<file path="config.mk">
export PLATFORM = ihp-sg13g2
export DESIGN_NAME = calc_core
export DESIGN_NICKNAME = d
export VERILOG_FILES = /design/src/rtl/calc_pkg.sv /design/src/rtl/bin2bcd_seq.sv /design/src/rtl/calc_core.sv
export SDC_FILE = /design/constraint.sdc
export NUM_CORES = 1
export LEC_CHECK = 0
export BUFFER_PORTS_ARGS = -buffer_cell sg13g2_buf_2
export CORE_UTILIZATION = 39
export CTS_BUF_LIST = sg13g2_buf_4 sg13g2_buf_8
export CTS_CLUSTER_DIAMETER = 100
export DETAILED_ROUTE_END_ITERATION = 12
export HOLD_SLACK_MARGIN = 0.08
export PLACE_DENSITY = 0.52
export RECOVER_POWER = 25
export REMOVE_ABC_BUFFERS = 1
export SYNTH_ARGS = -nofsm -noshare
export SYNTH_HDL_FRONTEND = slang
export SYNTH_HIERARCHICAL = 1
export SYNTH_SLANG_ARGS = --single-unit
</file>
<file path="constraint.sdc">
create_clock -name clk -period 12.53 [get_ports clk]
set_input_delay 0.6265 -clock clk [delete_from_list [all_inputs] [get_ports clk]]
set_output_delay 0.6265 -clock clk [all_outputs]
set_load 0.02 [all_outputs]
</file>
<file path="src/rtl/calc_pkg.sv">
// Shared definitions for the calculator core: operator codes, FSM states,
// operand width and the decimal-append helper used during key entry.
package calc_pkg;

  localparam int BIN_W = 14;
  localparam logic [BIN_W-1:0] MAX_VAL = 14'd9999;
  localparam logic [15:0] ERR_CODE_DEF = 16'hEEEE;

  typedef enum logic [1:0] {
    OP_ADD = 2'b00,
    OP_SUB = 2'b01,
    OP_MUL = 2'b10,
    OP_DIV = 2'b11
  } op_e;

  typedef enum logic [2:0] {
    ST_ENTER_A,
    ST_OP_SET,
    ST_ENTER_B,
    ST_EXEC,
    ST_DIVIDE,
    ST_CONVERT,
    ST_RESULT,
    ST_ERROR
  } state_e;

  // v*10 + d; callers guarantee v <= 999 so the result stays within BIN_W bits
  function automatic logic [BIN_W-1:0] dec_append(input logic [BIN_W-1:0] v,
                                                  input logic [3:0] d);
    return (v << 3) + (v << 1) + {{(BIN_W-4){1'b0}}, d};
  endfunction

endpackage

</file>
<file path="src/rtl/bin2bcd_seq.sv">
// Sequential double-dabble converter: a start pulse loads the binary input,
// BIN_W shift cycles later done_o pulses for one cycle with bcd_o valid.
module bin2bcd_seq
  import calc_pkg::*;
#(
  parameter int DIGITS = 4
) (
  input  logic                  clk,
  input  logic                  rst_n,
  input  logic                  start_i,
  input  logic [BIN_W-1:0]      bin_i,
  output logic                  done_o,
  output logic [4*DIGITS-1:0]   bcd_o
);

  localparam int BCD_W = 4 * DIGITS;
  localparam int CNT_W = $clog2(BIN_W);

  logic [BIN_W-1:0] bin_q;
  logic [BCD_W-1:0] bcd_q;
  logic [BCD_W-1:0] adj_w;
  logic [BCD_W-1:0] shf_w;
  logic [CNT_W-1:0] cnt_q;
  logic             run_q;
  logic             done_q;

  genvar gi;
  generate
    for (gi = 0; gi < DIGITS; gi++) begin : g_adj
      assign adj_w[gi*4 +: 4] = (bcd_q[gi*4 +: 4] >= 4'd5) ? bcd_q[gi*4 +: 4] + 4'd3
                                                           : bcd_q[gi*4 +: 4];
    end
  endgenerate

  assign shf_w = BCD_W'({adj_w, bin_q[BIN_W-1]});

  always_ff @(posedge clk or negedge rst_n) begin
    if (!rst_n) begin
      bin_q  <= '0;
      bcd_q  <= '0;
      cnt_q  <= '0;
      run_q  <= 1'b0;
      done_q <= 1'b0;
    end else begin
      done_q <= 1'b0;
      if (start_i) begin
        bin_q <= bin_i;
        bcd_q <= '0;
        cnt_q <= CNT_W'(BIN_W - 1);
        run_q <= 1'b1;
      end else if (run_q) begin
        bin_q <= bin_q << 1;
        bcd_q <= shf_w;
        cnt_q <= cnt_q - CNT_W'(1);
        if (cnt_q == '0) begin
          run_q  <= 1'b0;
          done_q <= 1'b1;
        end
      end
    end
  end

  assign done_o = done_q;
  assign bcd_o  = bcd_q;

endmodule

</file>
<file path="src/rtl/calc_core.sv">
// Four-function decimal calculator: key-event FSM, inline restoring divider,
// and a sequential BCD converter feeding the single registered display word.
module calc_core
  import calc_pkg::*;
#(
  parameter int          DIGITS   = 4,
  parameter logic [15:0] ERR_CODE = ERR_CODE_DEF
) (
  input  logic                clk,
  input  logic                rst,
  input  logic                is_num,
  input  logic                is_op,
  input  logic                is_eq,
  input  logic [3:0]          num_val,
  input  logic [1:0]          op_val,
  output logic [4*DIGITS-1:0] data_out_bcd,
  output logic                busy,
  output logic                err
);

  localparam int BCD_W = 4 * DIGITS;
  localparam int CNT_W = $clog2(DIGITS + 1);
  localparam int DIV_W = $clog2(BIN_W);

  state_e           state_q, state_d;
  logic [BIN_W-1:0] a_q, a_d, b_q, b_d, res_q, res_d;
  logic [BIN_W-1:0] rem_q, rem_d, quo_q, quo_d;
  logic [DIV_W-1:0] dcnt_q, dcnt_d;
  op_e              op_q, op_d, pend_op_q, pend_op_d;
  logic             pend_vld_q, pend_vld_d;
  logic [CNT_W-1:0] cnt_q, cnt_d;
  logic [BCD_W-1:0] ent_q, ent_d, disp_q, disp_d;
  logic             num_prev_q, op_prev_q, eq_prev_q;

  logic             busy_w, eq_ev, op_ev, num_ev, room_w;
  logic [BIN_W:0]   sum_w;
  logic [BIN_W-1:0] diff_w;
  logic [2*BIN_W-1:0] prod_w;
  logic [BIN_W:0]   trial_w;
  logic             fits_w;
  logic [BIN_W-1:0] rem_n_w, quo_n_w;
  logic [BCD_W-1:0] ent_app_w, ent_new_w;
  logic             conv_start, conv_done;
  logic [BIN_W-1:0] conv_bin;
  logic [BCD_W-1:0] conv_bcd;

  assign busy_w = (state_q == ST_EXEC) || (state_q == ST_DIVIDE) || (state_q == ST_CONVERT);

  // Coinciding edges resolve eq > op > num; out-of-range digits are not events
  assign eq_ev  = is_eq  & ~eq_prev_q  & ~busy_w;
  assign op_ev  = is_op  & ~op_prev_q  & ~busy_w & ~eq_ev;
  assign num_ev = is_num & ~num_prev_q & ~busy_w & ~eq_ev & ~op_ev & (num_val <= 4'd9);

  assign room_w    = cnt_q < CNT_W'(DIGITS);
  assign ent_app_w = {ent_q[BCD_W-5:0], num_val};
  assign ent_new_w = {{(BCD_W-4){1'b0}}, num_val};

  assign sum_w  = {1'b0, a_q} + {1'b0, b_q};
  assign diff_w = a_q - b_q;
  assign prod_w = {{BIN_W{1'b0}}, a_q} * {{BIN_W{1'b0}}, b_q};

  assign trial_w = {rem_q, quo_q[BIN_W-1]};
  assign fits_w  = trial_w >= {1'b0, b_q};
  assign rem_n_w = fits_w ? (trial_w[BIN_W-1:0] - b_q) : trial_w[BIN_W-1:0];
  assign quo_n_w = {quo_q[BIN_W-2:0], fits_w};

  always_comb begin
    state_d    = state_q;
    a_d        = a_q;
    b_d        = b_q;
    res_d      = res_q;
    rem_d      = rem_q;
    quo_d      = quo_q;
    dcnt_d     = dcnt_q;
    op_d       = op_q;
    pend_op_d  = pend_op_q;
    pend_vld_d = pend_vld_q;
    cnt_d      = cnt_q;
    ent_d      = ent_q;
    disp_d     = disp_q;
    conv_start = 1'b0;
    conv_bin   = res_q;

    case (state_q)
      ST_ENTER_A: begin
        if (op_ev) begin
          op_d    = op_e'(op_val);
          state_d = ST_OP_SET;
        end else if (num_ev && room_w) begin
          a_d    = dec_append(a_q, num_val);
          ent_d  = ent_app_w;
          disp_d = ent_app_w;
          cnt_d  = cnt_q + CNT_W'(1);
        end
      end
      ST_OP_SET: begin
        if (op_ev) begin
          op_d = op_e'(op_val);
        end else if (num_ev) begin
          b_d     = {{(BIN_W-4){1'b0}}, num_val};
          ent_d   = ent_new_w;
          disp_d  = ent_new_w;
          cnt_d   = CNT_W'(1);
          state_d = ST_ENTER_B;
        end
      end
      ST_ENTER_B: begin
        if (eq_ev) begin
          pend_vld_d = 1'b0;
          state_d    = ST_EXEC;
        end else if (op_ev) begin
          pend_vld_d = 1'b1;
          pend_op_d  = op_e'(op_val);
          state_d    = ST_EXEC;
        end else if (num_ev && room_w) begin
          b_d    = dec_append(b_q, num_val);
          ent_d  = ent_app_w;
          disp_d = ent_app_w;
          cnt_d  = cnt_q + CNT_W'(1);
        end
      end
      ST_EXEC: begin
        state_d = ST_ERROR;
        case (op_q)
          OP_ADD: if (sum_w <= {1'b0, MAX_VAL}) begin
            res_d    = sum_w[BIN_W-1:0];
            state_d  = ST_CONVERT;
          end
          OP_SUB: if (b_q <= a_q) begin
            res_d    = diff_w;
            state_d  = ST_CONVERT;
          end
          OP_MUL: if (prod_w <= {{BIN_W{1'b0}}, MAX_VAL}) begin
            res_d    = prod_w[BIN_W-1:0];
            state_d  = ST_CONVERT;
          end
          default: if (b_q != '0) begin
            rem_d    = '0;
            quo_d    = a_q;
            dcnt_d   = DIV_W'(BIN_W - 1);
            state_d  = ST_DIVIDE;
          end
        endcase
        if (state_d == ST_CONVERT) begin
          conv_start = 1'b1;
          conv_bin   = res_d;
        end
        if (state_d == ST_ERROR) begin
          disp_d     = ERR_CODE;
          pend_vld_d = 1'b0;
        end
      end
      ST_DIVIDE: begin
        rem_d  = rem_n_w;
        quo_d  = quo_n_w;
        dcnt_d = dcnt_q - DIV_W'(1);
        if (dcnt_q == '0) begin
          res_d      = quo_n_w;
          conv_start = 1'b1;
          conv_bin   = quo_n_w;
          state_d    = ST_CONVERT;
        end
      end
      ST_CONVERT: begin
        if (conv_done) begin
          disp_d = conv_bcd;
          if (pend_vld_q) begin
            a_d        = res_q;
            op_d       = pend_op_q;
            pend_vld_d = 1'b0;
            state_d    = ST_OP_SET;
          end else begin
            state_d = ST_RESULT;
          end
        end
      end
      ST_RESULT: begin
        if (op_ev) begin
          a_d     = res_q;
          op_d    = op_e'(op_val);
          state_d = ST_OP_SET;
        end else if (num_ev) begin
          a_d     = {{(BIN_W-4){1'b0}}, num_val};
          ent_d   = ent_new_w;
          disp_d  = ent_new_w;
          cnt_d   = CNT_W'(1);
          state_d = ST_ENTER_A;
        end
      end
      ST_ERROR: begin
        if (num_ev) begin
          a_d     = {{(BIN_W-4){1'b0}}, num_val};
          b_d     = '0;
          op_d    = OP_ADD;
          ent_d   = ent_new_w;
          disp_d  = ent_new_w;
          cnt_d   = CNT_W'(1);
          state_d = ST_ENTER_A;
        end
      end
      default: state_d = ST_ENTER_A;
    endcase
  end

  always_ff @(posedge clk or negedge rst) begin
    if (!rst) begin
      state_q    <= ST_ENTER_A;
      a_q        <= '0;
      b_q        <= '0;
      res_q      <= '0;
      rem_q      <= '0;
      quo_q      <= '0;
      dcnt_q     <= '0;
      op_q       <= OP_ADD;
      pend_op_q  <= OP_ADD;
      pend_vld_q <= 1'b0;
      cnt_q      <= '0;
      ent_q      <= '0;
      disp_q     <= '0;
      num_prev_q <= 1'b0;
      op_prev_q  <= 1'b0;
      eq_prev_q  <= 1'b0;
    end else begin
      state_q    <= state_d;
      a_q        <= a_d;
      b_q        <= b_d;
      res_q      <= res_d;
      rem_q      <= rem_d;
      quo_q      <= quo_d;
      dcnt_q     <= dcnt_d;
      op_q       <= op_d;
      pend_op_q  <= pend_op_d;
      pend_vld_q <= pend_vld_d;
      cnt_q      <= cnt_d;
      ent_q      <= ent_d;
      disp_q     <= disp_d;
      num_prev_q <= is_num;
      op_prev_q  <= is_op;
      eq_prev_q  <= is_eq;
    end
  end

  bin2bcd_seq #(
    .DIGITS (DIGITS)
  ) u_bin2bcd (
    .clk     (clk),
    .rst_n   (rst),
    .start_i (conv_start),
    .bin_i   (conv_bin),
    .done_o  (conv_done),
    .bcd_o   (conv_bcd)
  );

  assign data_out_bcd = disp_q;
  assign busy         = busy_w;
  assign err          = (state_q == ST_ERROR);

endmodule

</file>
<file path="ihp-sg13g2_excerpts/config.mk">
# Some lines of ihp-sg13g2/config.mk
# A value set with ?= is a default, which the design's own settings replace.
export DONT_USE_CELLS += \
sg13g2_lgcp_1 \
sg13g2_sighold \
sg13g2_slgcp_1 \
sg13g2_dfrbp_2
export IO_PLACER_V ?= Metal2
export IO_PLACER_H ?= Metal3
export CORE_MARGIN ?= 17.5
export PLACE_DENSITY ?= 0.65
export MIN_ROUTING_LAYER    ?= Metal2
export MAX_ROUTING_LAYER    ?= Metal5
</file>
<file path="ihp-sg13g2_excerpts/tech.lef">
# Some lines of ihp-sg13g2/lef/sg13g2_tech.lef
LAYER Metal2
  TYPE ROUTING ;
  DIRECTION VERTICAL ;
  PITCH 0.48 ;
  WIDTH 0.20 ;
END Metal2
LAYER Metal3
  TYPE ROUTING ;
  DIRECTION HORIZONTAL ;
  PITCH 0.42 ;
  WIDTH 0.20 ;
END Metal3
LAYER Metal4
  TYPE ROUTING ;
  DIRECTION VERTICAL ;
  PITCH 0.48 ;
  WIDTH 0.20 ;
END Metal4
LAYER Metal5
  TYPE ROUTING ;
  DIRECTION HORIZONTAL ;
  PITCH 0.42 ;
  WIDTH 0.20 ;
END Metal5
# Some lines of ihp-sg13g2/lef/sg13g2_stdcell.lef
SITE CoreSite
  CLASS CORE ;
  SIZE 0.48 BY 3.78 ;
END CoreSite
</file>
<file path="ihp-sg13g2_excerpts/setRC.tcl">
# Some lines of ihp-sg13g2/setRC.tcl
# kohm/um and pF/um, for estimates until the routed wires are extracted.
set_layer_rc -layer Metal2 -resistance 2.53519E-03 -capacitance 1.69121E-04
set_layer_rc -layer Metal3 -resistance 1.54329E-03 -capacitance 1.82832E-04
set_layer_rc -layer Metal4 -resistance 6.31424E-04 -capacitance 1.66454E-04
set_layer_rc -layer Metal5 -resistance 6.84051E-04 -capacitance 8.57431E-05
set_wire_rc -signal -resistance 2.07259E-03 -capacitance 1.73072E-04
set_wire_rc -clock -resistance 2.48603E-03 -capacitance 1.44812E-04
</file>
<file path="ihp-sg13g2_excerpts/cells.lib">
/* Excerpt of the cell library that the flow read, with its values unchanged. Cells: for some kinds
   of gate, the type with the most instances after synthesis (run 1). It also covers part of the
   worst setup path after layout (run 1). Some of that path's arcs have their delay table, with only
   the index points near the path's slews and loads. Of an arc's conditions, only those that set its
   delay on the path are kept. The other tables are samples, cut to their first index points.
   Everything else is left out. */
/* ihp-sg13g2/lib/sg13g2_stdcell_typ_1p20V_25C.lib */
library (sg13g2_stdcell_typ_1p20V_25C) {
  delay_model : table_lookup;
  capacitive_load_unit (1,pf);
  leakage_power_unit : "1pW";
  time_unit : "1ns";
  voltage_unit : "1V";
  nom_temperature : 25;
  nom_voltage : 1.2;
  operating_conditions (sg13g2_stdcell_typ_1p20V_25C) {
    process : 1;
    temperature : 25;
    voltage : 1.2;
  }
  power_lut_template (POWER_7x7ds1) {
    variable_1 : input_transition_time;
    variable_2 : total_output_net_capacitance;
  }
  lu_table_template (TIMING_DELAY_7x7ds1) {
    variable_1 : input_net_transition;
    variable_2 : total_output_net_capacitance;
  }
  cell (sg13g2_a21oi_1) {
    area : 9.072;
    cell_leakage_power : 114.477;
    pin (Y) {
      direction : "output";
      function : "!((A1*A2)+B1)";
      max_capacitance : 0.3;
    }
    pin (A1) {
      direction : "input";
      capacitance : 0.00301392;
    }
    pin (A2) {
      direction : "input";
      capacitance : 0.00304949;
    }
    pin (B1) {
      direction : "input";
      capacitance : 0.00287829;
    }
  }
  cell (sg13g2_a21oi_2) {
    area : 14.5152;
    pin (Y) {
      direction : "output";
      function : "!((A1*A2)+B1)";
      max_capacitance : 0.6;
      timing () {
        related_pin : "A2";
        timing_sense : negative_unate;
        timing_type : combinational;
        cell_fall (TIMING_DELAY_7x7ds1) {
          index_1 ("0.174, 0.3294, 0.6408");
          index_2 ("0.001, 0.0468, 0.078");
          values ( \
            "0.0866366, 0.20758, 0.274904", \
            "0.11129, 0.26087, 0.336004", \
            "0.144108, 0.344108, 0.436008" \
          );
        }
      }
    }
    pin (A1) {
      direction : "input";
      capacitance : 0.00581304;
    }
    pin (A2) {
      direction : "input";
      capacitance : 0.00608028;
    }
    pin (B1) {
      direction : "input";
      capacitance : 0.00564011;
    }
  }
  cell (sg13g2_dfrbpq_1) {
    area : 48.9888;
    pin (Q) {
      direction : "output";
      function : "IQ";
      max_capacitance : 0.3;
      timing () {
        related_pin : "CLK";
        timing_sense : non_unate;
        timing_type : rising_edge;
        cell_rise (TIMING_DELAY_7x7ds1) {
          index_1 ("0.0186, 0.0966");
          index_2 ("0.0234, 0.039");
          values ( \
            "0.221556, 0.264872", \
            "0.259702, 0.303134" \
          );
        }
      }
    }
    pin (CLK) {
      direction : "input";
      capacitance : 0.00276968;
    }
    pin (D) {
      direction : "input";
      capacitance : 0.00141962;
    }
    pin (RESET_B) {
      direction : "input";
      capacitance : 0.00508666;
    }
    ff (IQ,IQN) {
      clear : "RESET_B'";
      clocked_on : "CLK";
      next_state : "D";
    }
  }
  cell (sg13g2_nand2_1) {
    area : 7.2576;
    cell_leakage_power : 81.2456;
    pin (Y) {
      direction : "output";
      function : "!(A*B)";
      max_capacitance : 0.3;
    }
    pin (A) {
      direction : "input";
      capacitance : 0.00288593;
    }
    pin (B) {
      direction : "input";
      capacitance : 0.00297812;
    }
  }
  cell (sg13g2_nand2b_1) {
    area : 9.072;
    pin (Y) {
      direction : "output";
      function : "!(!A_N*B)";
      max_capacitance : 0.3;
      timing () {
        related_pin : "A_N";
        timing_sense : positive_unate;
        timing_type : combinational;
        cell_fall (TIMING_DELAY_7x7ds1) {
          index_1 ("0.174, 0.3294");
          index_2 ("0.001, 0.0234");
          values ( \
            "0.11484, 0.211766", \
            "0.142651, 0.240671" \
          );
        }
      }
    }
    pin (A_N) {
      direction : "input";
      capacitance : 0.00224218;
    }
    pin (B) {
      direction : "input";
      capacitance : 0.00302537;
    }
  }
  cell (sg13g2_nor2_1) {
    area : 7.2576;
    cell_leakage_power : 82.9235;
    pin (Y) {
      direction : "output";
      function : "!(A+B)";
      max_capacitance : 0.3;
    }
    pin (A) {
      direction : "input";
      capacitance : 0.00304068;
    }
    pin (B) {
      direction : "input";
      capacitance : 0.00291906;
    }
  }
  cell (sg13g2_o21ai_1) {
    area : 9.072;
    cell_leakage_power : 126.64;
    pin (Y) {
      direction : "output";
      function : "!((A1+A2)*B1)";
      max_capacitance : 0.3;
      timing () {
        related_pin : "A1";
        timing_sense : negative_unate;
        timing_type : combinational;
        cell_rise (TIMING_DELAY_7x7ds1) {
          index_1 ("0.0186, 0.0966");
          index_2 ("0.001, 0.0234");
          values ( \
            "0.0668415, 0.223627", \
            "0.0953483, 0.256032" \
          );
        }
      }
      internal_power () {
        related_pin : "B1";
        rise_power (POWER_7x7ds1) {
          index_1 ("0.0186, 0.0966");
          index_2 ("0.001, 0.0234");
          values ( \
            "0.00172614, 0.00224959", \
            "0.00156982, 0.00200902" \
          );
        }
      }
    }
    pin (A1) {
      direction : "input";
      capacitance : 0.00337155;
    }
    pin (A2) {
      direction : "input";
      capacitance : 0.0033406;
    }
    pin (B1) {
      direction : "input";
      capacitance : 0.00320963;
    }
  }
  cell (sg13g2_xnor2_1) {
    area : 14.5152;
    cell_leakage_power : 194.767;
    pin (Y) {
      direction : "output";
      function : "!(A^B)";
      max_capacitance : 0.3;
      internal_power () {
        related_pin : "B";
        rise_power (POWER_7x7ds1) {
          index_1 ("0.0186, 0.0966");
          index_2 ("0.001, 0.0234, 0.039");
          values ( \
            "0.00795466, 0.0079216, 0.00774113", \
            "0.00761747, 0.00777512, 0.00773681" \
          );
        }
      }
    }
    pin (A) {
      direction : "input";
      capacitance : 0.00562179;
    }
    pin (B) {
      direction : "input";
      capacitance : 0.00508831;
    }
  }
  cell (sg13g2_xor2_1) {
    area : 14.5152;
    pin (X) {
      direction : "output";
      function : "(A^B)";
      max_capacitance : 0.3;
      timing () {
        related_pin : "B";
        timing_sense : positive_unate;
        timing_type : combinational;
        when : "!A";
        cell_rise (TIMING_DELAY_7x7ds1) {
          index_1 ("0.0966, 0.174, 0.3294");
          index_2 ("0.0234, 0.039");
          values ( \
            "0.236836, 0.326459", \
            "0.258204, 0.347816", \
            "0.289961, 0.379787" \
          );
        }
      }
    }
    pin (A) {
      direction : "input";
      capacitance : 0.00574527;
    }
    pin (B) {
      direction : "input";
      capacitance : 0.00513561;
    }
  }
}
</file>
== Cells and area after synthesis (run 1), for the excerpt's cell types ==
{| class="wikitable"
|+ Cells by type
! library cell !! count !! area (µm²)
|-
| nand2_1 || 450 || 3265.9
|-
| o21ai_1 || 386 || 3501.8
|-
| xnor2_1 || 331 || 4804.5
|-
| nor2_1 || 232 || 1683.8
|-
| a21oi_1 || 221 || 2004.9
|-
| dfrbpq_1 || 152 || 7446.3
|-
| xor2_1 || 116 || 1683.8
|-
| nand2b_1 || 83 || 753.0
|-
| a21oi_2 || 3 || 43.5
|-
| other types (30) || 1391 || 14641.1
|-
| all cells || 3365 || 39828.6
|}

== Slew, load and delay along the final worst setup path (run 1) ==
Loads are pin plus wire capacitance. Wire resistance can move a delay away from a plain table lookup.

* Path type: register to register
* Clock arrival at the launching flip-flop: 0.3085 ns

{| class="wikitable"
|+ Arcs
! library cell !! pins !! transitions !! input wire delay (ns) !! input transition (ns) !! output load (pF) !! cell delay (ns) !! output arrival (ns)
|-
| dfrbpq_1 || CLK->Q || rise->rise || 0.0000 || 0.0270 || 0.0275 || 0.2369 || 0.5454
|-
| buf_1 || A->X || rise->rise || 0.0002 || 0.1174 || 0.0274 || 0.1659 || 0.7115
|-
| buf_1 || A->X || rise->rise || 0.0005 || 0.1180 || 0.0342 || 0.1852 || 0.8972
|-
| buf_1 || A->X || rise->rise || 0.0004 || 0.1452 || 0.0328 || 0.1886 || 1.0863
|-
| buf_1 || A->X || rise->rise || 0.0006 || 0.1396 || 0.0302 || 0.1799 || 1.2668
|-
| buf_1 || A->X || rise->rise || 0.0004 || 0.1292 || 0.0353 || 0.1912 || 1.4585
|-
| buf_1 || A->X || rise->rise || 0.0007 || 0.1496 || 0.0264 || 0.1723 || 1.6315
|-
| buf_1 || A->X || rise->rise || 0.0004 || 0.1144 || 0.0216 || 0.1488 || 1.7806
|-
| nand2_1 || B->Y || rise->fall || 0.0001 || 0.0959 || 0.0171 || 0.1348 || 1.9155
|-
| and2_1 || A->X || fall->fall || 0.0001 || 0.1523 || 0.0041 || 0.1132 || 2.0288
|-
| o21ai_1 || A1->Y || fall->rise || 0.0000 || 0.0278 || 0.0100 || 0.1335 || 2.1624
|-
| xor2_1 || B->X || rise->rise || 0.0001 || 0.1362 || 0.0329 || 0.3019 || 2.4643
|-
| [11 not listed] || - || - || - || - || - || - || -
|-
| a22oi_1 || A2->Y || rise->fall || 0.0001 || 0.0959 || 0.0183 || 0.1569 || 4.4639
|-
| nand2_1 || A->Y || fall->rise || 0.0003 || 0.1623 || 0.0038 || 0.0657 || 4.5300
|-
| nand4_1 || C->Y || rise->fall || 0.0000 || 0.0515 || 0.0040 || 0.1139 || 4.6439
|-
| or4_1 || A->X || fall->fall || 0.0000 || 0.0988 || 0.0120 || 0.2556 || 4.8996
|-
| nor4_2 || D->Y || fall->rise || 0.0002 || 0.0699 || 0.0623 || 0.4462 || 5.3461
|-
| a21oi_2 || A2->Y || rise->fall || 0.0042 || 0.5595 || 0.0448 || 0.3135 || 5.6638
|-
| nand2b_1 || A_N->Y || fall->fall || 0.0007 || 0.2302 || 0.0036 || 0.1361 || 5.8006
|-
| o21ai_1 || A2->Y || fall->rise || 0.0000 || 0.0590 || 0.0094 || 0.1343 || 5.9348
|-
| buf_1 || A->X || rise->rise || 0.0001 || 0.1412 || 0.0312 || 0.1831 || 6.1181
|-
| buf_1 || A->X || rise->rise || 0.0003 || 0.1334 || 0.0378 || 0.1996 || 6.3180
|-
| buf_1 || A->X || rise->rise || 0.0004 || 0.1597 || 0.0241 || 0.1686 || 6.4870
|-
| a21o_1 || B1->X || rise->rise || 0.0002 || 0.1051 || 0.0023 || 0.0932 || 6.5804
|}

* Arrival time: 6.5804 ns
* Data required time: 12.7258 ns
* Setup slack: 6.1453 ns

==> results of run 1 <==
## registers in the layout (all words and copies together), names as in the netlist, 2 cells and up
| register | cells |
|---|---|
| a_q | 14 |
| op_q | 2 |
| data_out_bcd | 16 |
| u_bin2bcd/cnt_q | 4 |
| u_bin2bcd/bin_q | 14 |
| u_bin2bcd/bcd_o | 16 |
| res_q | 14 |
| b_q | 14 |
| state_q | 3 |
| rem_q | 14 |
| cnt_q | 3 |
| ent_q | 12 |
| pend_op_q | 2 |
| dcnt_q | 4 |
| quo_q | 14 |
## where the power goes
part | internal [mW] | total [mW] | switching (mW)
combinational | 0.818 | 2.21 | 1.40
sequential | 0.915 | 1.04 | 0.129
clock | 0.288 | 0.458 | 0.166
total | 2.02 | 3.72 | 1.69
## per-layer routing
layer | wire length, um | GRT usage (%) | up-vias
Metal4 | 3880 | 0.104 | 27
Metal3 | 46300 | 17.0 | 716
Metal1 | - | - | 11500
Metal5 | 423 | 0.108 | -
Metal2 | 47500 | 23.2 | 10800
## critical path: cells and delay by family (launching register included)
kind | cells | cell delay (ns)
compound gates | 6 | 0.93
xor+xnor | 5 | 0.98
flops | 1 | 0.24
mux | 1 | 0.23
simple gates | 11 | 1.89
buf+inv | 11 | 2.00
## final cells by class
cell class                      count  area [um2]
Clock buffer                       49        1160
Fill cell                        6769       61900
Sequential cell                   152        7450
Multi-Input combinational cell   2722       27700
Inverter                          140         775
Timing Repair Buffer              313        2290
Clock inverter                      8        43.5
## worst paths after layout
path                                 startpoint              end  cells past startpoint
worst min-delay path            data_out_bcd[2]  data_out_bcd[2]                      2
worst min register to register  data_out_bcd[2]  data_out_bcd[2]                      2
worst max register to register           b_q[3]  u_bin2bcd/run_q                     34
min in group asynchronous                   rst         rem_q[5]                      1
max in group asynchronous                   rst          a_q[13]                      6
worst max-delay path                     b_q[3]  u_bin2bcd/run_q                     34
## cells in the final DEF, fill, tap and decap left out, types with 21 or more instances in the layout
cell | synthesis | final
nand2_1 | 450 | 450
o21ai_1 | 386 | 386
xnor2_1 | 331 | 331
buf_1 | 209 | 304
nor2_1 | 232 | 232
a21oi_1 | 221 | 221
a22oi_1 | 173 | 173
dfrbpq_1 | 152 | 152
inv_1 | 135 | 143
xor2_1 | 116 | 116
nand3_1 | 96 | 96
and2_1 | 94 | 94
nand2b_1 | 83 | 83
a21o_1 | 79 | 79
nor3_1 | 74 | 74
nand4_1 | 67 | 67
a221oi_1 | 56 | 56
or2_1 | 55 | 55
nor2b_1 | 53 | 53
buf_8 | 54 | 49
mux2_1 | 43 | 43
nor4_1 | 21 | 21
nand3b_1 | 21 | 21
## cell families after synthesis
group	synth area share, %
xor+xnor	16.3
flops	18.7
buf+inv	11.6
simple gates	28.1
compound gates	23.2
mux	2.05
==> metrics.md, run 1 <==
| Metric | Value |
|---|---|
| Hold Fails Final Rpt | 0 |
| Post-DRT Antenna Nets | 0 |
| Distinct cells, synth | 39 |
| Minimum clock period | around 6.4 ns |
| H-Tree Depth | 5 |
| TNS Setup | 0 ns |
| Area after DPL | 38300 um2 |
| Worst-path clk slew | around 0.030 ns |
| Failing checks | fanout limit |
| Global-route total usage across every layer | between 9 and 10% |
| Via count | approximately 23000 |
| Seq/Total Area, Yosys | a little under a fifth |
| Synthesized cell area | around 40000 um2 |
| Drt initial violations | about 1500 |
| Largest net degree at the start of global routing | 17 |
| I/O Buffers | 28 |
| Vias per cell | ~6.8 |
| Power, Total | 3.72 mW |
| Maximum clock path buffer count | 3 |
| Routability cong. | about 0.49 |
| CTS resizes | 0 |
| CP Class | reg -> reg |
| Ys flop type | dfrbpq_1 |
| Top Ports | 29 |
| Max-fanout violation count | 1 |
| Hold-fix buffers, CTS | 0 |
| Worst Tran Pin Value | 0.559 ns |
| # Taps | 0 |
| First-pass GRT wire length | 151000 um |
| Crit-path max FO | 8 |
| Crit start category | register |
| R2r setup slk | between 6 and 7 ns |
| Part of the cycle the worst path needs | approximately half |
| Fmax | between 0.15 and 0.2 GHz |
| DIE AREA | roughly 130000 um2 |
| Leakage power | 3980 nW |
| Post-synth top area cell | dfrbpq_1 |
| Seq cells post-synth | approximately 150 |
| Warnings, synthesis | 4 |
| Initial antenna violation count | 0 |
| Gate Count Post-Synth | 3365 |
| Buffer count from post-CTS setup fixing | 0 |
| Commonest cells post-synth | nand2_1, o21ai_1, xnor2_1 |
| Fin cells | between 3000 and 4000 |
| Top cells by area, synth | dfrbpq_1, xnor2_1, o21ai_1 |
| Drt total wl | a little under 100000 um |
| Chip Width | approximately 350 um |
| Final Net Count | 3389 |
| Slew HR | between 70 and 80% |
| HP Class | reg -> reg |
| Critical Path End Type | register |
| Final worst slack | about 6 ns |
| Most common cell on crit path | buf_1 |
| Routed len/inst | ~29 um |
| Max stage delay on crit path | approximately 0.45 ns |
| Area Overhead vs Synth | -0.947% |
| Router iterations before antenna repair | 5 |
| CTS tree | built |
| Placed insts | about 3300 |
| Max VDD drop | about 2200 uV |
| Starting Density | approximately 39% |
| Fraction of layout cells with a size suffix above 1 | between 2 and 2.5% |
| Top-area cell type share of the netlist area | approximately a fifth |
| Syn avg cell area | 11.8 um2 |
| Required time of the worst setup path | about 13 ns |
| Utilization after layout | between 30% and 40% |
| DP Worst Slack | ~6.2 ns |
| Clock Latency Late Sink | between 0.3 and 0.4 ns |
| Crit-path slowest cell | nor4_2 |
| DRC | 0 |
| Number of global-route vias before repair | roughly 22000 |
| Diode count | 0 |
| Final instance area | roughly 39000 um2 |
| Final count of pins violating max slew | 0 |
| Area of the core | 101000 um2 |
| DP HPWL | roughly 80000 um |
| Power per cell area | between 90 and 100 nW/um2 |
| Clk_skew | 0.0147 ns |
| Cts bufs inserted | 49 |
| Clock sinks | around 150 |
| Unrepaired setup endpoints after global routing | false |
| Root Buffer Master | buf_8 |
| Count leader, synth | nand2_1 |
| Die height | 355 um |
| Final setup violation count | 0 |
| Grt total ovfl | 0 |
| Hold slack | a little under 0.3 ns |
| Num rows | 84 |
| CP arrival | between 6 and 7 ns |
| Max Cap Viol | 0 |
| Status | finished, violations left |
Power figures use the tool's default switching activity.
==> run 2, diff against run 1 <==
Settings changed: ABC_AREA from default to 1, PLACE_DENSITY 0.52 to 0.55.
Clock period 12.53 ns to 5.5 ns, I/O delays scaled along.
==> run 2 against run 1 <==
Against the previous run: die area is 13% lower; via count shrank 15%; area after synthesis fell by 14%; the run still ends with fanout limit unresolved; critical endpoint is now u_bin2bcd/bin_q[9].
==> metrics.md, run 2 <==
| Metric | Value |
|---|---|
| Max Cap Viol | 0 (unchanged) |
| Most common cell on crit path | xnor2_1 |
| Gate Count Post-Synth | 3123 (-7.2%) |
| Grt total ovfl | 0 (unchanged) |
| Final instance area | 35300 um2 (-11%) |
| Num rows | 78 (-7.1%) |
| Required time of the worst setup path | 5.68 ns (-7.05 ns) |
| Drt initial violations | 1043 (-31%) |
| Post-DRT Antenna Nets | 0 (unchanged) |
| Metal4 WL | 4460 um (+15%) |
| Utilization after layout | 40.4% (+1.5 points) |
| WL Metal2 | 40100 um (-16%) |
| Max-fanout violation count | 1 (unchanged) |
| Area after DPL | 34000 um2 (-11%) |
| Commonest non-fill, non-tap cells in the layout | nand2_1, inv_1, nand3_1 |
| Diode count | 0 (unchanged) |
| Syn avg cell area | 11.0 um2 (-7.4%) |
| Worst-path clk slew | 0.03 ns (about the same) |
| CP Class | reg -> reg |
| Die height | 331 um (-6.6%) |
| Global-route total usage across every layer | 9.03% (-0.93 points) |
| Drt total wl | 76800 um (-22%) |
| Final count of pins violating max slew | 0 (unchanged) |
| Commonest cells post-synth | nand2_1, inv_1, nand3_1 |
| Worst Tran Pin Value | 0.511 ns (-0.0489 ns) |
| I/O Buffers | 28 (unchanged) |
| Vias per cell | 6.12 (-10%) |
| Fmax | 0.200 GHz (+28%) |
| Count leader, synth | nand2_1 |
| Metal3 routed WL | 32300 um (-30%) |
| Crit-path slowest cell | dfrbpq_1 |
| Routed len/inst | 23.8 um (-18%) |
| Post-synth top area cell | dfrbpq_1 |
| Maximum clock path buffer count | 3 (unchanged) |
| FILL cells | 5884 (-13%) |
| Slew HR | 79.6% (+1.9 points) |
| CP arrival | 5.17 ns (-1.41 ns) |
| Max stage delay on crit path | 0.23 ns (-0.22 ns) |
| Distinct cells, synth | 36 (-7.7%) |
| Root Buffer Master | buf_8 |
| Status | finished, violations left |
| Synthesized cell area | 34200 um2 (-14%) |
| Final Net Count | 3236 (-4.5%) |
| Clock Latency Late Sink | 0.32 ns (about the same) |
| Seq cells post-synth | 152 (unchanged) |
| Failing checks | fanout limit |
| Top Ports | 29 (unchanged) |
| Hold Fails Final Rpt | 0 (unchanged) |
| Ys flop type | dfrbpq_1 |
| DRC | 0 (unchanged) |
| HP Class | in -> reg |
| Warnings, synthesis | 4 (unchanged) |
| Initial antenna violation count | 0 (unchanged) |
| # Taps | 0 (unchanged) |
| Seq/Total Area, Yosys | 21.8% (+3.1 points) |
| DIE AREA | 110000 um2 (-13%) |
| Largest net degree at the start of global routing | 17 (unchanged) |
| Starting Density | 39.3% (about the same) |
| Fraction of layout cells with a size suffix above 1 | 6.87% (+4.4 points) |
| H-Tree Depth | 5 (unchanged) |
| Crit start category | register |
| Most common cell after layout, fill and taps aside | nand2_1 |
| Final setup violation count | 0 (unchanged) |
| Number of global-route vias before repair | 19400 (-14%) |
| Top-area cell type share of the netlist area | 21.8% (+3.1 points) |
| CTS tree | built |
| Via count | 19800 (-15%) |
| Router iterations before antenna repair | 5 (unchanged) |
| Area Overhead vs Synth | 3.01% |
| Chip Width | 331 um (-6.6%) |
| First-pass GRT wire length | 121000 um (-20%) |
| Clock sinks | 152 (unchanged) |
| Crit-path max FO | 8 (unchanged) |
| Routability cong. | 0.500 (+2.9%) |
| Clk_skew | 0.0116 ns (-0.00313 ns) |
| Minimum clock period | 4.99 ns (-1.39 ns) |
| Part of the cycle the worst path needs | 90.8% (+40 points) |
| Top cells by area, synth | dfrbpq_1, nand2_1, xnor2_1 |
| Area of the core | 87200 um2 (-14%) |
| Critical Path End Type | register |
| DR top layer | Metal5 |
| Cts bufs inserted | 49 (unchanged) |
| DP HPWL | 64500 um (-20%) |
-- run 2: final timing paths --
path                                 start                  to  slack, ns  depth (start not counted)
max reg2reg                         a_q[1]  u_bin2bcd/bin_q[9]       0.51                         39
min reg2reg                data_out_bcd[6]     data_out_bcd[6]       0.29                          2
min in group asynchronous              rst    data_out_bcd[12]       0.30                          1
max                                 a_q[1]  u_bin2bcd/bin_q[9]       0.51                         39
min                              op_val[0]        pend_op_q[0]       0.17                          2
max in group asynchronous              rst              b_q[1]       4.06                          6
-- run 2: timing repair --
action	CTS	global route
hold endpoints to repair	3	0
resized for setup	0	3
setup endpoints to repair	0	54
setup buffers	0	6
hold buffers	3	0
-- run 2: metrics by stage --
stage               hold WS (ns)  setup WS [ns]    TNS, ns  std cells
detailed placement         0.278          0.204          0       3165
global placement           0.280          0.287          0       3165
finish                     0.167          0.506          0       3231
CTS                        0.140          0.189          0       3225
global route               0.132      -0.000252  -0.000252       3231
floorplan                  0.267          0.487          0       2973
-- run 2: worst max-delay path: cells and delay by family (launching register included) --
family	cells	cell delay [ns]
simple gates	17	1.41
compound gates	4	0.46
buf+inv	7	1.12
flops	1	0.23
xor+xnor	11	1.61
-- run 2: cells by family after synthesis --
kind of cell / after synthesis / share of synthesized area (%)
AO/OA/AOI/OAI: 507 / 14.6
AND/OR/NAND/NOR: 1555 / 37.2
flip-flops: 152 / 21.8
multiplexers: 2 / 0.106
XOR/XNOR: 342 / 14.5
buffers and inverters: 565 / 11.8
-- run 2: layer usage --
metal   up-vias  GRT usage, %
Metal1    10200             -
Metal2     8941          22.6
Metal3      604          13.9
Metal4        4         0.527
Metal5        -             0
-- run 2: layout make-up --
class                   count  area (um2)  area share, %
flip-flops and latches    152        7450           21.1
repair buffers            201        1570           4.46
clock inverters             8        43.5          0.123
clock buffers              49        1160           3.28
multi-input cells        2406       22700           64.5
inverters                 415        2290           6.50
Power of run 2 is left out: the tool's default activity adds up to more than one toggle a clock period on the data nets, which glitch-free logic cannot reach.
==> run 3, diff against run 2 <==
Settings changed: PLACE_DENSITY 0.55 to 0.66.
==> run 3 against run 2 <==
Against the previous run: the run still ends with fanout limit unresolved; cell area is essentially flat; flip-flop and latch count did not move; worst setup slack better by 0.12 ns; clock-buffer cell count is the same; fmax increased by 2.5%; critical path depth rose by 9; via count down 2.3%; die area is the same; clock skew rose by 0.0077 ns; register-to-register slack improved by 0.12 ns.
==> metrics.md, run 3 (synthesized netlist as in run 2, its figures left out) <==
| Metric | Value |
|---|---|
| Final worst slack | 0.629 ns (+0.123 ns) |
| Initial antenna violation count | 0 (unchanged) |
| Root Buffer Master | buf_8 |
| Clk_skew | 0.0192 ns (+0.00766 ns) |
| Part of the cycle the worst path needs | 88.6% (-2.2 points) |
| Routing usage on Metal2 | 21.4% (-1.2 points) |
| Vias per cell | 5.98 (-2.4%) |
| Fraction of layout cells with a size suffix above 1 | 7.21% (+0.34 points) |
| Delay-heaviest family, CP | simple AND/OR/NAND/NOR gates |
| Drt total wl | 72000 um (-6.3%) |
| Fmax | 0.205 GHz (+2.5%) |
| Crit-path slowest cell | dfrbpq_1 |
| GR Util Metal4 | 0.0846% (-0.44 points) |
| R2r setup slk | 0.63 ns (+0.12 ns) |
| First-pass GRT wire length | 116000 um (-4.5%) |
| Final instance area | 35300 um2 (about the same) |
| H-Tree Depth | 5 (unchanged) |
| Commonest non-fill, non-tap cells in the layout | nand2_1, inv_1, nand3_1 |
| I/O Buffers | 28 (unchanged) |
| Setup crit end | u_bin2bcd/bin_q[0] |
| Grt peak-use layer | Metal2 |
| Max Cap Viol | 0 (unchanged) |
| Final count of pins violating max slew | 0 (unchanged) |
| Crit-path max FO | 8 (unchanged) |
| Required time of the worst setup path | 5.67 ns (about the same) |
| Failing checks | fanout limit |
| Post-DRT Antenna Nets | 0 (unchanged) |
| Metal3 Resource Use GR | 13.4% (-0.49 points) |
| Max-fanout violation count | 1 (unchanged) |
| Final Net Count | 3238 (+0.062%) |
| DP Worst Slack | 0.273 ns (+0.0684 ns) |
| Final setup violation count | 0 (unchanged) |
| Area after DPL | 34000 um2 (about the same) |
| Worst-path clk slew | 0.03 ns (about the same) |
| Grt total ovfl | 0 (unchanged) |
| Metal3 routed WL | 31100 um (-3.5%) |
| CP Class | reg -> reg |
| Diode count | 0 (unchanged) |
| Global-route total usage across every layer | 8.52% (-0.51 points) |
| Area Overhead vs Synth | 3.04% (about the same) |
| WL Metal2 | 37400 um (-6.8%) |
| Cts bufs inserted | 49 (unchanged) |
| TNS Setup | 0 ns (unchanged) |
| Most common cell after layout, fill and taps aside | nand2_1 |
| Number of global-route vias before repair | 18800 (-3.2%) |
| # Taps | 0 (unchanged) |
| Router iterations before antenna repair | 5 (unchanged) |
| Clock Latency Late Sink | 0.31 ns (about the same) |
| DRC | 0 (unchanged) |
| Status | finished, violations left |
| Routability cong. | 0.499 (-0.14%) |
| CP arrival | 5.04 ns (-0.13 ns) |
| Hold Fails Final Rpt | 0 (unchanged) |
| Crit path from | a_q[3] |
| Largest net degree at the start of global routing | 17 (unchanged) |
| Drt initial violations | 1125 (+7.9%) |
| Buf/Inv on CP | 10 (+3) |
| Die height | 331 um (unchanged) |
| DP HPWL | 60000 um (-6.9%) |
| R2R depth | 48 (+23%) |
| Metal4 WL | 3490 um (-22%) |
| Slew HR | 79.8% (+0.16 points) |
| Reg2reg end | u_bin2bcd/bin_q[0] |
| Worst R2R Start | a_q[3] |
| Most common cell on crit path | nand2_1 |
| Clock sinks | 152 (unchanged) |
| Chip Width | 331 um (unchanged) |
| Max stage delay on crit path | 0.23 ns (about the same) |
| CTS tree | built |
| Maximum clock path buffer count | 3 (unchanged) |
| Num rows | 78 (unchanged) |
| Minimum clock period | 4.87 ns (-0.123 ns) |
| Via count | 19300 (-2.3%) |
| Critical Path End Type | register |
| HP Class | in -> reg |
| DIE AREA | 110000 um2 (unchanged) |
| Crit start category | register |
| Area of the core | 87200 um2 (unchanged) |
| Critical path depth | 48 (+23%) |
| Routed len/inst | 22.3 um (-6.3%) |
| Top Ports | 29 (unchanged) |
| Worst Tran Pin Value | 0.507 ns (-0.00395 ns) |
| Starting Density | 39.3% (unchanged) |
==> run 3: layout make-up <==
| cell class | count | area [um2] |
|---|---|---|
| clock buffer | 49 | 1160 |
| multi-input combinational | 2406 | 22700 |
| sequential | 152 | 7450 |
| inverter | 415 | 2290 |
| fill | 5848 | 51900 |
| timing repair buffer | 203 | 1590 |
| clock inverter | 8 | 43.5 |
==> run 3: tightest hold or removal path, delay by kind of cell <==
kind / cells / cell delay (ns)
buf+inv: 1 / 0.07
simple gates: 1 / 0.05
compound gates: 1 / 0.04
==> run 3: worst min path at each step <==
stage,start,end,slack (ns),cells past startpoint
finish,num_val[0],b_q[0],0.16,3
floorplan,cnt_q[1],cnt_q[1],0.27,2
global placement,cnt_q[1],cnt_q[1],0.28,2
detailed placement,data_out_bcd[3],data_out_bcd[3],0.28,2
CTS,num_val[0],b_q[0],0.13,3
global route,num_val[0],b_q[0],0.14,3
==> run 3: routing by layer <==
layer	part of all wire (%)	up-vias
Metal5	0.037	-
Metal4	4.8	10
Metal3	43	501
Metal2	52	8600
Metal1	-	10200
==> run 3: through the flow <==
step           cells  utilization, %  hold slack [ns]
2_1_floorplan   2973               -            0.267
3_5_place_dp    3167            39.0            0.281
3_3_place_gp    3167            39.0            0.277
6_report        3233            40.5            0.161
5_1_grt         3233            40.5            0.140
4_1_cts         3227            40.4            0.131
==> run 3: repair_timing <==
action,in CTS,in global routing
endpoints found under the hold margin,3,0
setup buffers,0,6
hold buffers,3,0
setup endpoints to repair,0,46
gates resized for setup,0,2
Power of run 3 is left out for the same reason.
